--- config.mk ---
export PLATFORM = ihp-sg13g2
export DESIGN_NAME = ftdi_tx_arbiter
export DESIGN_NICKNAME = d
export VERILOG_FILES = /design/src/rtl/ftdi_pkg.sv /design/src/rtl/ftdi_frame_buf.sv /design/src/rtl/ftdi_tx_arbiter.sv
export SDC_FILE = /design/constraint.sdc
export NUM_CORES = 1
export LEC_CHECK = 0
export BUFFER_PORTS_ARGS = -buffer_cell sg13g2_buf_2
export CAP_MARGIN = 20
export CELL_PAD_IN_SITES_DETAIL_PLACEMENT = 2
export CELL_PAD_IN_SITES_GLOBAL_PLACEMENT = 2
export CORE_MARGIN = 25
export CORE_UTILIZATION = 30
export DETAILED_ROUTE_END_ITERATION = 16
export GPL_ROUTABILITY_DRIVEN = 1
export GPL_TIMING_DRIVEN = 0
export PLACE_DENSITY_LB_ADDON = 0.25
export SYNTH_ARGS = -nofsm -noshare
export SYNTH_HDL_FRONTEND = slang
export SYNTH_HIERARCHICAL = 1
export SYNTH_SLANG_ARGS = --single-unit
--- constraint.sdc ---
create_clock -name clock_in -period 4.25 [get_ports clock_in]
set_input_delay 0.425 -clock clock_in [delete_from_list [all_inputs] [get_ports clock_in]]
set_output_delay 0.425 -clock clock_in [all_outputs]
set_load 0.005 [all_outputs]
--- src/rtl/ftdi_pkg.sv ---
// Shared definitions for the FTDI transmit arbiter: state encoding, default header tag
// and the header-byte builder.
package ftdi_pkg;

  localparam logic [3:0] HDR_TAG_DEF = 4'hA;

  typedef enum logic [2:0] {
    ST_ARB_IDLE    = 3'd0,
    ST_ARB_COLLECT = 3'd1,
    ST_ARB_HEADER  = 3'd2,
    ST_ARB_LEN     = 3'd3,
    ST_ARB_PAYLOAD = 3'd4
  } arb_state_t;

  function automatic logic [7:0] build_hdr(input logic [3:0] tag, input logic [3:0] ch);
    return {tag, ch};
  endfunction

endpackage

--- src/rtl/ftdi_frame_buf.sv ---
// Synchronous byte FIFO holding one collected burst; head byte is visible on rd_data.
module ftdi_frame_buf #(
  parameter int DEPTH = 16
) (
  input  logic       clock_in,
  input  logic       flush,
  input  logic       wr_en,
  input  logic [7:0] wr_data,
  input  logic       rd_en,
  output logic [7:0] rd_data,
  output logic [7:0] count
);
  localparam int PW = (DEPTH > 1) ? $clog2(DEPTH) : 1;

  logic [7:0]    r_mem [DEPTH];
  logic [PW-1:0] r_wr_ptr;
  logic [PW-1:0] r_rd_ptr;
  logic [7:0]    r_count;
  logic          w_wr;
  logic          w_rd;

  function automatic logic [PW-1:0] ptr_inc(input logic [PW-1:0] p);
    return (p == PW'(DEPTH - 1)) ? '0 : p + PW'(1);
  endfunction

  assign w_wr    = wr_en && (r_count < 8'(DEPTH));
  assign w_rd    = rd_en && (r_count != 8'd0);
  assign rd_data = r_mem[r_rd_ptr];
  assign count   = r_count;

  always_ff @(posedge clock_in) begin
    if (flush) begin
      r_wr_ptr <= '0;
      r_rd_ptr <= '0;
      r_count  <= '0;
    end else begin
      if (w_wr) r_wr_ptr <= ptr_inc(r_wr_ptr);
      if (w_rd) r_rd_ptr <= ptr_inc(r_rd_ptr);
      case ({w_wr, w_rd})
        2'b10:   r_count <= r_count + 8'd1;
        2'b01:   r_count <= r_count - 8'd1;
        default: r_count <= r_count;
      endcase
    end
  end

  // Storage is not reset; flushed pointers make stale bytes unreachable.
  always_ff @(posedge clock_in) begin
    if (w_wr) r_mem[r_wr_ptr] <= wr_data;
  end

endmodule

--- src/rtl/ftdi_tx_arbiter.sv ---
// Round-robin arbiter sharing the FTDI transmit byte path: collects a burst from one channel,
// then emits header {HDR_TAG, ch}, length byte and payload.
module ftdi_tx_arbiter
  import ftdi_pkg::*;
#(
  parameter int         N_CH      = 4,
  parameter int         MAX_BURST = 16,
  parameter int         TIMEOUT   = 255,
  parameter logic [3:0] HDR_TAG   = HDR_TAG_DEF
) (
  input  logic              clock_in,
  input  logic              reset_n,
  input  logic [N_CH-1:0]   req_valid,
  input  logic [8*N_CH-1:0] req_data,
  input  logic [N_CH-1:0]   req_last,
  output logic [N_CH-1:0]   req_ready,
  output logic              tx_valid,
  output logic [7:0]        tx_data,
  input  logic              tx_ready,
  output logic [3:0]        grant_id,
  output logic              busy,
  output arb_state_t        dbg_state
);
  // Handshake: a beat moves on a posedge where valid && ready; the source holds valid/data
  // stable until then, and ready never depends combinationally on valid.
  localparam int IW = (TIMEOUT > 0) ? $clog2(TIMEOUT + 1) : 1;

  arb_state_t    r_state;
  arb_state_t    w_next;
  logic [3:0]    r_grant;
  logic [3:0]    r_rr;
  logic [IW-1:0] r_idle_cnt;
  logic [3:0]    w_pick;
  logic [3:0]    w_rr_inc;
  logic [4:0]    w_sum;
  logic [N_CH-1:0] w_rot;
  logic [N_CH-1:0] w_grant_oh;
  logic [7:0]    w_sel_data;
  logic [7:0]    w_count;
  logic [7:0]    w_rd_data;
  logic          w_found;
  logic          w_sel_valid;
  logic          w_sel_last;
  logic          w_room;
  logic          w_beat;
  logic          w_close;
  logic          w_timeout;
  logic          w_tx_acc;
  logic          w_last_pop;

  // Rotate so bit 0 is the channel at rr_ptr; the lowest set bit wins.
  assign w_rot = (req_valid >> r_rr) | (req_valid << (N_CH - int'(r_rr)));

  always_comb begin
    w_found = 1'b0;
    w_sum   = '0;
    for (int j = N_CH - 1; j >= 0; j--) begin
      if (w_rot[j]) begin
        w_found = 1'b1;
        w_sum   = 5'(j) + {1'b0, r_rr};
      end
    end
    if (w_sum >= 5'(N_CH)) w_sum = w_sum - 5'(N_CH);
    w_pick = w_sum[3:0];
  end

  assign w_rr_inc    = (r_grant == 4'(N_CH - 1)) ? 4'd0 : r_grant + 4'd1;
  assign w_grant_oh  = N_CH'(1) << r_grant;
  assign w_sel_valid = |(req_valid & w_grant_oh);
  assign w_sel_last  = |(req_last & w_grant_oh);
  assign w_sel_data  = 8'(req_data >> {r_grant, 3'b000});
  assign w_room      = w_count < 8'(MAX_BURST);
  assign w_beat      = (r_state == ST_ARB_COLLECT) && w_room && w_sel_valid;
  assign w_close     = w_beat && (w_sel_last || (w_count == 8'(MAX_BURST - 1)));
  assign w_timeout   = (r_idle_cnt == IW'(TIMEOUT));
  assign w_tx_acc    = tx_valid && tx_ready;
  assign w_last_pop  = (r_state == ST_ARB_PAYLOAD) && w_tx_acc && (w_count == 8'd1);

  assign req_ready = ((r_state == ST_ARB_COLLECT) && w_room) ? w_grant_oh : '0;
  assign tx_valid  = (r_state == ST_ARB_HEADER) || (r_state == ST_ARB_LEN) ||
                     (r_state == ST_ARB_PAYLOAD);
  assign grant_id  = (r_state == ST_ARB_IDLE) ? 4'd0 : r_grant;
  assign busy      = (r_state != ST_ARB_IDLE);
  assign dbg_state = r_state;

  always_comb begin
    tx_data = 8'h00;
    case (r_state)
      ST_ARB_HEADER:  tx_data = build_hdr(HDR_TAG, r_grant);
      ST_ARB_LEN:     tx_data = w_count;
      ST_ARB_PAYLOAD: tx_data = w_rd_data;
      default:        tx_data = 8'h00;
    endcase
  end

  always_comb begin
    w_next = r_state;
    case (r_state)
      ST_ARB_IDLE:    if (w_found) w_next = ST_ARB_COLLECT;
      ST_ARB_COLLECT: begin
        if (w_close) w_next = ST_ARB_HEADER;
        else if (!w_beat && w_timeout)
          w_next = (w_count != 8'd0) ? ST_ARB_HEADER : ST_ARB_IDLE;
      end
      ST_ARB_HEADER:  if (w_tx_acc) w_next = ST_ARB_LEN;
      ST_ARB_LEN:     if (w_tx_acc) w_next = ST_ARB_PAYLOAD;
      ST_ARB_PAYLOAD: if (w_last_pop) w_next = ST_ARB_IDLE;
      default:        w_next = ST_ARB_IDLE;
    endcase
  end

  always_ff @(posedge clock_in) begin
    if (!reset_n) begin
      r_state    <= ST_ARB_IDLE;
      r_grant    <= '0;
      r_rr       <= '0;
      r_idle_cnt <= '0;
    end else begin
      r_state <= w_next;
      if ((r_state == ST_ARB_IDLE) && w_found) begin
        r_grant    <= w_pick;
        r_idle_cnt <= '0;
      end
      if (r_state == ST_ARB_COLLECT) begin
        if (w_beat) r_idle_cnt <= '0;
        else if (!w_timeout) r_idle_cnt <= r_idle_cnt + IW'(1);
      end
      // An empty grant that times out also hands priority to the next channel.
      if (((r_state == ST_ARB_COLLECT) && !w_beat && w_timeout && (w_count == 8'd0)) ||
          w_last_pop)
        r_rr <= w_rr_inc;
    end
  end

  ftdi_frame_buf #(
    .DEPTH(MAX_BURST)
  ) u_buf (
    .clock_in(clock_in),
    .flush   (!reset_n),
    .wr_en   (w_beat),
    .wr_data (w_sel_data),
    .rd_en   ((r_state == ST_ARB_PAYLOAD) && w_tx_acc),
    .rd_data (w_rd_data),
    .count   (w_count)
  );

endmodule
* After elaboration in Yosys (flattened, before gate mapping)
Memories as Yosys holds them, arrays and structs flattened. A register that Yosys moved wholly into a read port is not among the register bits. Index checks and enable logic that the tools add are counted.
Storage, ports and cells: output and inout bits 21, memories 1, memory bits (writable) 128, register bits 35
Memory list:
- u_buf.r_mem | words 16, bits a word 8, rd ports 1, clocked after memory_dff 1, wr ports 1, RTL line ftdi_frame_buf.sv:15 | logic [7:0] r_mem [DEPTH];
Operators by class: equality and inequality tests 17, reductions and logical operators 26, bitwise gates (word level) 3, $lt $le $gt $ge 2, add/subtract/negate cells 11, muxes and demuxes 32, shift-type cells 4
Operator list (count):
- $mux W4 | 8
- $mux W8 | 4
- $shl A4 B32 Y4 | 1
- $shr A32 B7 Y8 | 1
- $pmux W8 S3 | 1
- $mux W5 | 4
- $mux W3 | 6
- $add A8 B1 Y8 const B | 2
- $pmux W8 S2 | 1
- $pmux W3 S5 | 1
- $logic_and A1 B1 Y1 | 13
- $add A4 B1 Y4 const B | 3
- $add A2 B4 Y5 const A | 2
- $and A4 B4 Y4 | 2
- $eq A4 B4 Y1 const B | 2
- $eq A8 B1 Y1 const B | 1
- $eq A8 B4 Y1 const B | 1
- $eq A8 B8 Y1 const B | 1
- $logic_not A8 Y1 | 1
- $lt A8 B5 Y1 const B | 1
- $ne A2 B2 Y1 const B | 4
- $reduce_bool A8 Y1 | 1
- $reduce_or A4 Y1 | 2
- $sub A8 B1 Y8 const B | 1
- other kinds (22) | 31

* Depth between registers and ports, before layout
Gate-level depths: netlist (run 1).
word-level depth 12, depth in mapped cells 10

* By module
Netlist (run 1), hierarchy kept.
By module, submodules not included:
- ftdi_frame_buf | seq. area each 7250.3 µm², instances 1, cells an instance 486, area each 12473.4 µm²
- ftdi_tx_arbiter | seq. area each 832.8 µm², instances 1, cells an instance 234, area each 3136.7 µm²

* Least setup slack after synthesis (run 1)
Ideal clock, no wire load.
kind flip-flop to output port, from reg with a tool-made name, to out tx_data[1], data arrival time 1.172 ns, cell stages (with the launch flop) 8, setup slack 2.653 ns, path through dfrbpq_1 > buf_1 > buf_1 > mux4_1 > a22oi_1 > nand2_1 > a22oi_1 > o21ai_1
RTL lines:
- to (decl) | RTL line ftdi_tx_arbiter.sv:18 | output logic [7:0] tx_data,

==> reports/qor.yml, run 1 <==
global_route:
  grt_busiest_layer: "Metal2"
  grt_max_degree: 17
  grt_pass1_wl_um: 53200
  grt_pass1_vias: 6909
  overflow: 0
  use_metal2: 0.147
  use_metal4: 0
  antenna_found_initial: 0
  grtUsagemetal3: 0.103
  grt.total_usage: 0.0616
yosys:
  synth-seq-area-share: 0.518
  ys_seq_elements: 165
  synth.most_common_cell: "dfrbpq_1"
  muxShareOfSynthArea: 0.255
  synth.avg_cell_area_um2: 21.7
  synth-simple-area-share: 0.106
  synth-main-ff-cell: "dfrbpq_1"
  synth_area_um2: 15600
  synth_area_leader_cell: "dfrbpq_1"
  synth_top_area_share: 0.518
  synthCells: 720
  synth_comb_area_leader: "multiplexers"
  synth_xor_area_frac: 0.0149
  yosysUniqueCellTypes: 38
  synth_compound_area_frac: 0.0553
  synth_commonest_cells: "dfrbpq_1 (165), mux2_1 (131), nor2_1 (44)"
  synthTopCellsByArea: "dfrbpq_1 (52%), mux2_1 (15%), mux4_1 (10%)"
  synth_warnings: 4
floorplan:
  n_tap_cell: 0
  die_w_um: 278
  die_area_um2: 77300
  num_io_pins: 64
  num_rows: 59
  initial_utilization: 0.308
  die_h_um: 278
  core_um2: 50700
setup_path:
  crit_type: "reg -> out"
  crit_chain: "buf_1 > buf_2 > buf_1 > mux4_1 > a22oi_1 > nand2_1 > a21oi_1 > o21ai_1 > buf_2"
  rr_worst_depth: 10
  slowest_stage: "buf_1"
  cp-end-kind: "output port"
  crit_family: "buffers and inverters"
  cp.depth: 9
  cp-start-kind: "flop"
  worst-path-buf-inv: 4
  critPathMaxStageDelay_ps: 390
  path_max_fanout: 8
  crit_arrival_ps: 2270
  worstPathRequired_ps: 3830
sta:
  grt_setup_unrepaired: "no"
  hold_ws_ps: 294
  finalSetupViolCount: 0
  max_slew_margin: 0.814
  fmax_mhz: 371
  tns_ps: 0
  skew_ps: 6.82
  worst_pin_slew_ps: 466
  hold_violations: 0
  maxSlewViolCount: 0
  min_period_over_period: 0.633
  finalCriticalPeriod_ps: 2690
  drv_fanout: 1
  worst_slack_ps: 1560
clock_tree:
  cts-buffers-inserted: 49
  root_buffer: "buf_8"
  cts_resized: 0
  clock-sinks: 165
  clock_path_buffers: 3
  post_cts.repair.setup_buffers: 0
  tritoncts: "built"
  ctsHoldBuffers: 0
  insertion_delay_ps: 370
  cts-htree-levels: 5
  path_clk_slew_ps: 30
power:
  seqPwrFrac: 0.490
  irDropWorstVdd_mv: 2.77
  clock_power_share: 0.346
  switching_share: 0.216
  p_int_w: 0.00377
  pwr-share-comb: 0.165
  power.leakage_nw: 2060
  p_sw_w: 0.00104
  p_per_area_nw_per_um2: 252
drt:
  ant_nets: 0
  drt-initial-drc-count: 236
  vias_per_cell: 5.80
  wire_per_inst_um: 34.5
  drc: 0
  wl_um: 35500
  first_pass_iters: 4
  vias: 5971
placement:
  dp_hpwl_um: 27700
  place_ws_ps: 1870
  gp_congestion: 0.516
  port_buffers: 61
  place_area_um2: 17600
layout:
  nets: 1069
  fin_util: 0.376
  antenna_cells: 0
  design_area_um2: 19100
  drive_gt1_frac: 0.141
  area_delta_synth_final_pct: 22.4
hold_path:
  min_path_cells: 3
  min-delay-path-class: "in -> reg"
job:
  drv_cap: 0
outcome:
  violations: "fanout limit"
  status: "finished, violations left"
[routing by layer]
| metal | routed length, um | up-vias |
|---|---|---|
| Metal5 | 0 | - |
| Metal3 | 16100 | 14 |
| Metal4 | 76 | 0 |
| Metal1 | - | 3206 |
| Metal2 | 19400 | 2751 |
[logic make-up after synthesis]
family | Yosys count
AND/OR/NAND/NOR | 185
multiplexers | 173
flip-flops | 165
buffers and inverters | 93
AO/OA/AOI/OAI | 85
XOR/XNOR | 16
other | 3
[power by group through the flow]
stage,logic (W),clock network (W),registers (W)
floorplan,0.000524,0,0.00235
global placement,0.000768,0,0.00237
detailed placement,0.000808,0,0.00238
CTS,0.000811,0.00169,0.00236
global route,0.000885,0.00176,0.00237
finish,0.000793,0.00166,0.00235
[cell usage in the layout, fill, tap and decap left out, drive strengths merged, types with 2 or more instances in the layout]
master and instances:
nor2b 15, inv 29, dfrbpq 165, or4 2, mux4 42, nor4 4, tiehi 165, a21o 7
nand2b 7, o21ai 25, a21oi 23, mux2 131, nand2 30, buf 209, nand4 9, and3 3
nor3 17, or2 6, a221oi 2, xnor2 8, tielo 2, xor2 8, and2 20, a22oi 28
nand3 20, nand3b 4, nor2 46
[flip-flops by register name, indices dropped and copies added (netlist names), named ones only]
signal and count:
u_buf/r_mem 128, r_idle_cnt 8, u_buf/count 8, r_rr 4
u_buf/r_rd_ptr 4, u_buf/r_wr_ptr 4, dbg_state 3, r_grant 2
[worst paths after layout]
| path | end | slack (ps) | startpoint |
|---|---|---|---|
| setup / recovery | tx_data[5] | 1560 | flop |
| hold / removal | r_grant[1] | 290 | reset_n |
| setup reg to reg | u_buf/r_mem[7][3] | 2010 | u_buf/count[6] |
| hold reg to reg | u_buf/r_mem[9][6] | 320 | u_buf/r_mem[9][6] |
[worst reg2reg max path, delay by kind of cell (launching register included)]
kind	cells	stage delay [ps]
buffers and inverters	4	710
DFF	1	240
muxes	1	230
and+or+nand+nor	5	920
[metrics by stage]
step	instances	power (W)
2_1_floorplan	884	0.00287
3_3_place_gp	945	0.00314
3_5_place_dp	975	0.00318
4_1_cts	1029	0.00485
5_1_grt	1029	0.00501
6_report	1029	0.00481
[area by class of cell]
class                           count  area [um^2]
Clock inverter                      5         27.2
Multi-Input combinational cell    459         6720
Fill cell                        3304        31600
Tie cell                          167         1210
Buffer                             69          653
Inverter                           24          131
Sequential cell                   165         8080
Timing Repair Buffer               91          771
Clock buffer                       49         1500
No activity file was read; power rests on OpenSTA's default activity.
==> inputs of run 2 (changes only) <==
Clock period 4.25 ns to 2.6 ns, I/O delays scaled along.
==> run 2 against run 1 <==
Against the previous run: the run still ends with fanout limit unresolved; sequential cell count stayed put; global-route usage is essentially flat; die area unchanged; sequential share of layout area barely moved; wire length is essentially flat; largest cell class unchanged.
==> reports/qor.yml, run 2 (synthesized netlist as in run 1, its figures left out) <==
placement:
  port_buffers: 61  # unchanged
  dp_hpwl_um: 27700  # unchanged
  gp_congestion: 0.516  # unchanged
  place_area_um2: 17600  # unchanged
outcome:
  violations: "fanout limit"  # unchanged
  status: "finished, violations left"  # unchanged
setup_path:
  r2r_slack_ps: 360  # was 2010 ps
  crit_type: "reg -> out"  # unchanged
  critPathMaxStageDelay_ps: 320  # was 390 ps
  crit_chain: "buf_1 > buf_2 > buf_2 > mux4_1 > a22oi_1 > nand2_1 > a22oi_1 > o21ai_1 > buf_2"  # was buf_1 > buf_2 > buf_1 > mux4_1 > a22oi_1 > nand2_1 > a21oi_1 > o21ai_1 > buf_2
  cp-end-kind: "output port"  # unchanged
  cp_common_cell: "buf_2"
  crit-reg2reg-launch: "u_buf/count[5]"  # was u_buf/count[6]
  worst-path-buf-inv: 4  # unchanged
  path_max_fanout: 8  # unchanged
  crit_family: "buffers and inverters"  # unchanged
  worstPathRequired_ps: 2340  # was 3830 ps
  cp-start-kind: "flop"  # unchanged
  slowest_stage: "mux4_1"  # was buf_1
  reg2reg_to: "u_buf/r_mem[7][7]"  # was u_buf/r_mem[7][3]
  crit_arrival_ps: 2080  # was 2270 ps
  rr_worst_depth: 10  # unchanged
global_route:
  grt_max_degree: 17  # unchanged
  overflow: 0  # unchanged
  grt_pass1_wl_um: 53200  # about the same
  grt_pass1_vias: 6909  # unchanged
  grt.total_usage: 0.0616  # about the same
  antenna_found_initial: 0  # unchanged
sta:
  maxSlewViolCount: 0  # unchanged
  min_period_over_period: 0.901
  fmax_mhz: 427
  drv_fanout: 1  # unchanged
  worst_pin_slew_ps: 432  # was 466 ps
  max_slew_margin: 0.828  # was 0.814
  finalCriticalPeriod_ps: 2340
  skew_ps: 7.16  # was 6.82 ps
  finalSetupViolCount: 0  # unchanged
  tns_ps: 0  # unchanged
  hold_violations: 0  # unchanged
  grt_setup_unrepaired: "no"  # unchanged
layout:
  largest_reg_flops: 128  # unchanged
  design_area_um2: 19100  # about the same
  drive_gt1_frac: 0.145  # was 0.141
  nets: 1069  # unchanged
  top_register: "u_buf/r_mem"  # unchanged
  fillers: 3301  # was 3304
  antenna_cells: 0  # unchanged
  mostFrequentLayoutCells: "dfrbpq_1 (165), tiehi (165), mux2_1 (131)"  # unchanged
  area_delta_synth_final_pct: 22.4  # about the same
clock_tree:
  post_cts.repair.setup_buffers: 0  # unchanged
  clock_path_buffers: 3  # unchanged
  cts-htree-levels: 5  # unchanged
  cts-buffers-inserted: 49  # unchanged
  ctsHoldBuffers: 0  # unchanged
  clock-sinks: 165  # unchanged
  tritoncts: "built"  # unchanged
  insertion_delay_ps: 370  # about the same
  path_clk_slew_ps: 30  # about the same
  root_buffer: "buf_8"  # unchanged
drt:
  first_pass_iters: 4  # unchanged
  routed-wl-metal3_um: 16100  # about the same
  vias: 5972  # was 5971
  ant_nets: 0  # unchanged
  drt-metal2-wl_um: 19400  # about the same
  top_layer: "Metal4"  # unchanged
  wl_um: 35500  # about the same
  wire_per_inst_um: 34.5  # about the same
  vias_per_cell: 5.80  # about the same
  drc: 0  # unchanged
  routed-wl-metal4_um: 60  # was 76 um
  drt-initial-drc-count: 213  # was 236
job:
  drv_cap: 0  # unchanged
power:
  irDropWorstVdd_mv: 4.53  # was 2.77 mV
  p_per_area_nw_per_um2: 411  # was 252 nW/um^2
  power.leakage_nw: 2060  # about the same
floorplan:
  num_rows: 59  # unchanged
  die_h_um: 278  # unchanged
  n_tap_cell: 0  # unchanged
  die_w_um: 278  # unchanged
  core_um2: 50700  # unchanged
  num_io_pins: 64  # unchanged
  initial_utilization: 0.308  # unchanged
  die_area_um2: 77300  # unchanged
hold_path:
  worstHoldEndpoint: "r_grant[1]"  # unchanged
  min-delay-path-class: "in -> reg"  # unchanged
  min_from: "reset_n"  # unchanged
  min_path_cells: 3  # unchanged
[run 2: worst max path at each step]
stage | startpoint | endpoint | slack [ps] | cells after the start
3_5_place_dp | u_buf/count[5] | u_buf/r_mem[7][5] | 310 | 10
6_report | flop | tx_data[1] | 260 | 9
5_1_grt | flop | tx_data[1] | 7 | 9
3_3_place_gp | flop | tx_data[6] | 550 | 8
4_1_cts | flop | tx_data[5] | 50 | 9
2_1_floorplan | u_buf/count[6] | u_buf/r_mem[11][0] | 1090 | 9
[run 2: per-layer routing]
metal   vias to the layer above  GRT usage
Metal2                     2760      0.147
Metal3                        8      0.103
Metal1                     3204          -
Metal5                        -          0
Metal4                        0          0
[run 2: repair_timing]
item / 4_1_cts / 5_1_grt
hold endpoints to repair: 0 / 0
endpoints found under the setup margin: 3 / 3
gates resized for setup: 2 / 2
[run 2: worst reg2reg max path, stage delays in order, from the launching register on]
cell	delay (ps)
dfrbpq_1	250
nor4_2	280
nand3_1	230
nor2b_1	210
buf_2	170
nand4_1	130
buf_2	140
nor2_1	70
buf_2	110
buf_1	290
mux2_1	230
[run 2: final cells by class]
| cell class | count | area (um^2) | share of cell area |
|---|---|---|---|
| buffer | 69 | 653 | 0.0342 |
| clock buffer | 49 | 1500 | 0.0787 |
| clock inverter | 5 | 27.2 | 0.00142 |
| inverter | 24 | 131 | 0.00684 |
| multi-input combinational | 459 | 6720 | 0.352 |
| sequential | 165 | 8080 | 0.423 |
| tie | 167 | 1210 | 0.0634 |
| timing repair buffer | 91 | 778 | 0.0407 |
[run 2: through the flow]
stage | std cells | hold WS (ps) | total power [W] | setup WS (ps) | util
CTS | 1029 | 121 | 0.00794 | 54.2 | 0.377
floorplan | 884 | 296 | 0.00470 | 1090 | -
global route | 1029 | 121 | 0.00819 | 7.47 | 0.377
finish | 1029 | 128 | 0.00785 | 256 | 0.377
global placement | 945 | 308 | 0.00514 | 549 | 0.342
detailed placement | 975 | 310 | 0.00520 | 305 | 0.346
[run 2: power by group]
part | total, W | switching, W | internal (W)
logic | 0.00129 | 0.000713 | 0.000578
clock network | 0.00272 | 0.000884 | 0.00183
registers | 0.00385 | 0.0000960 | 0.00375
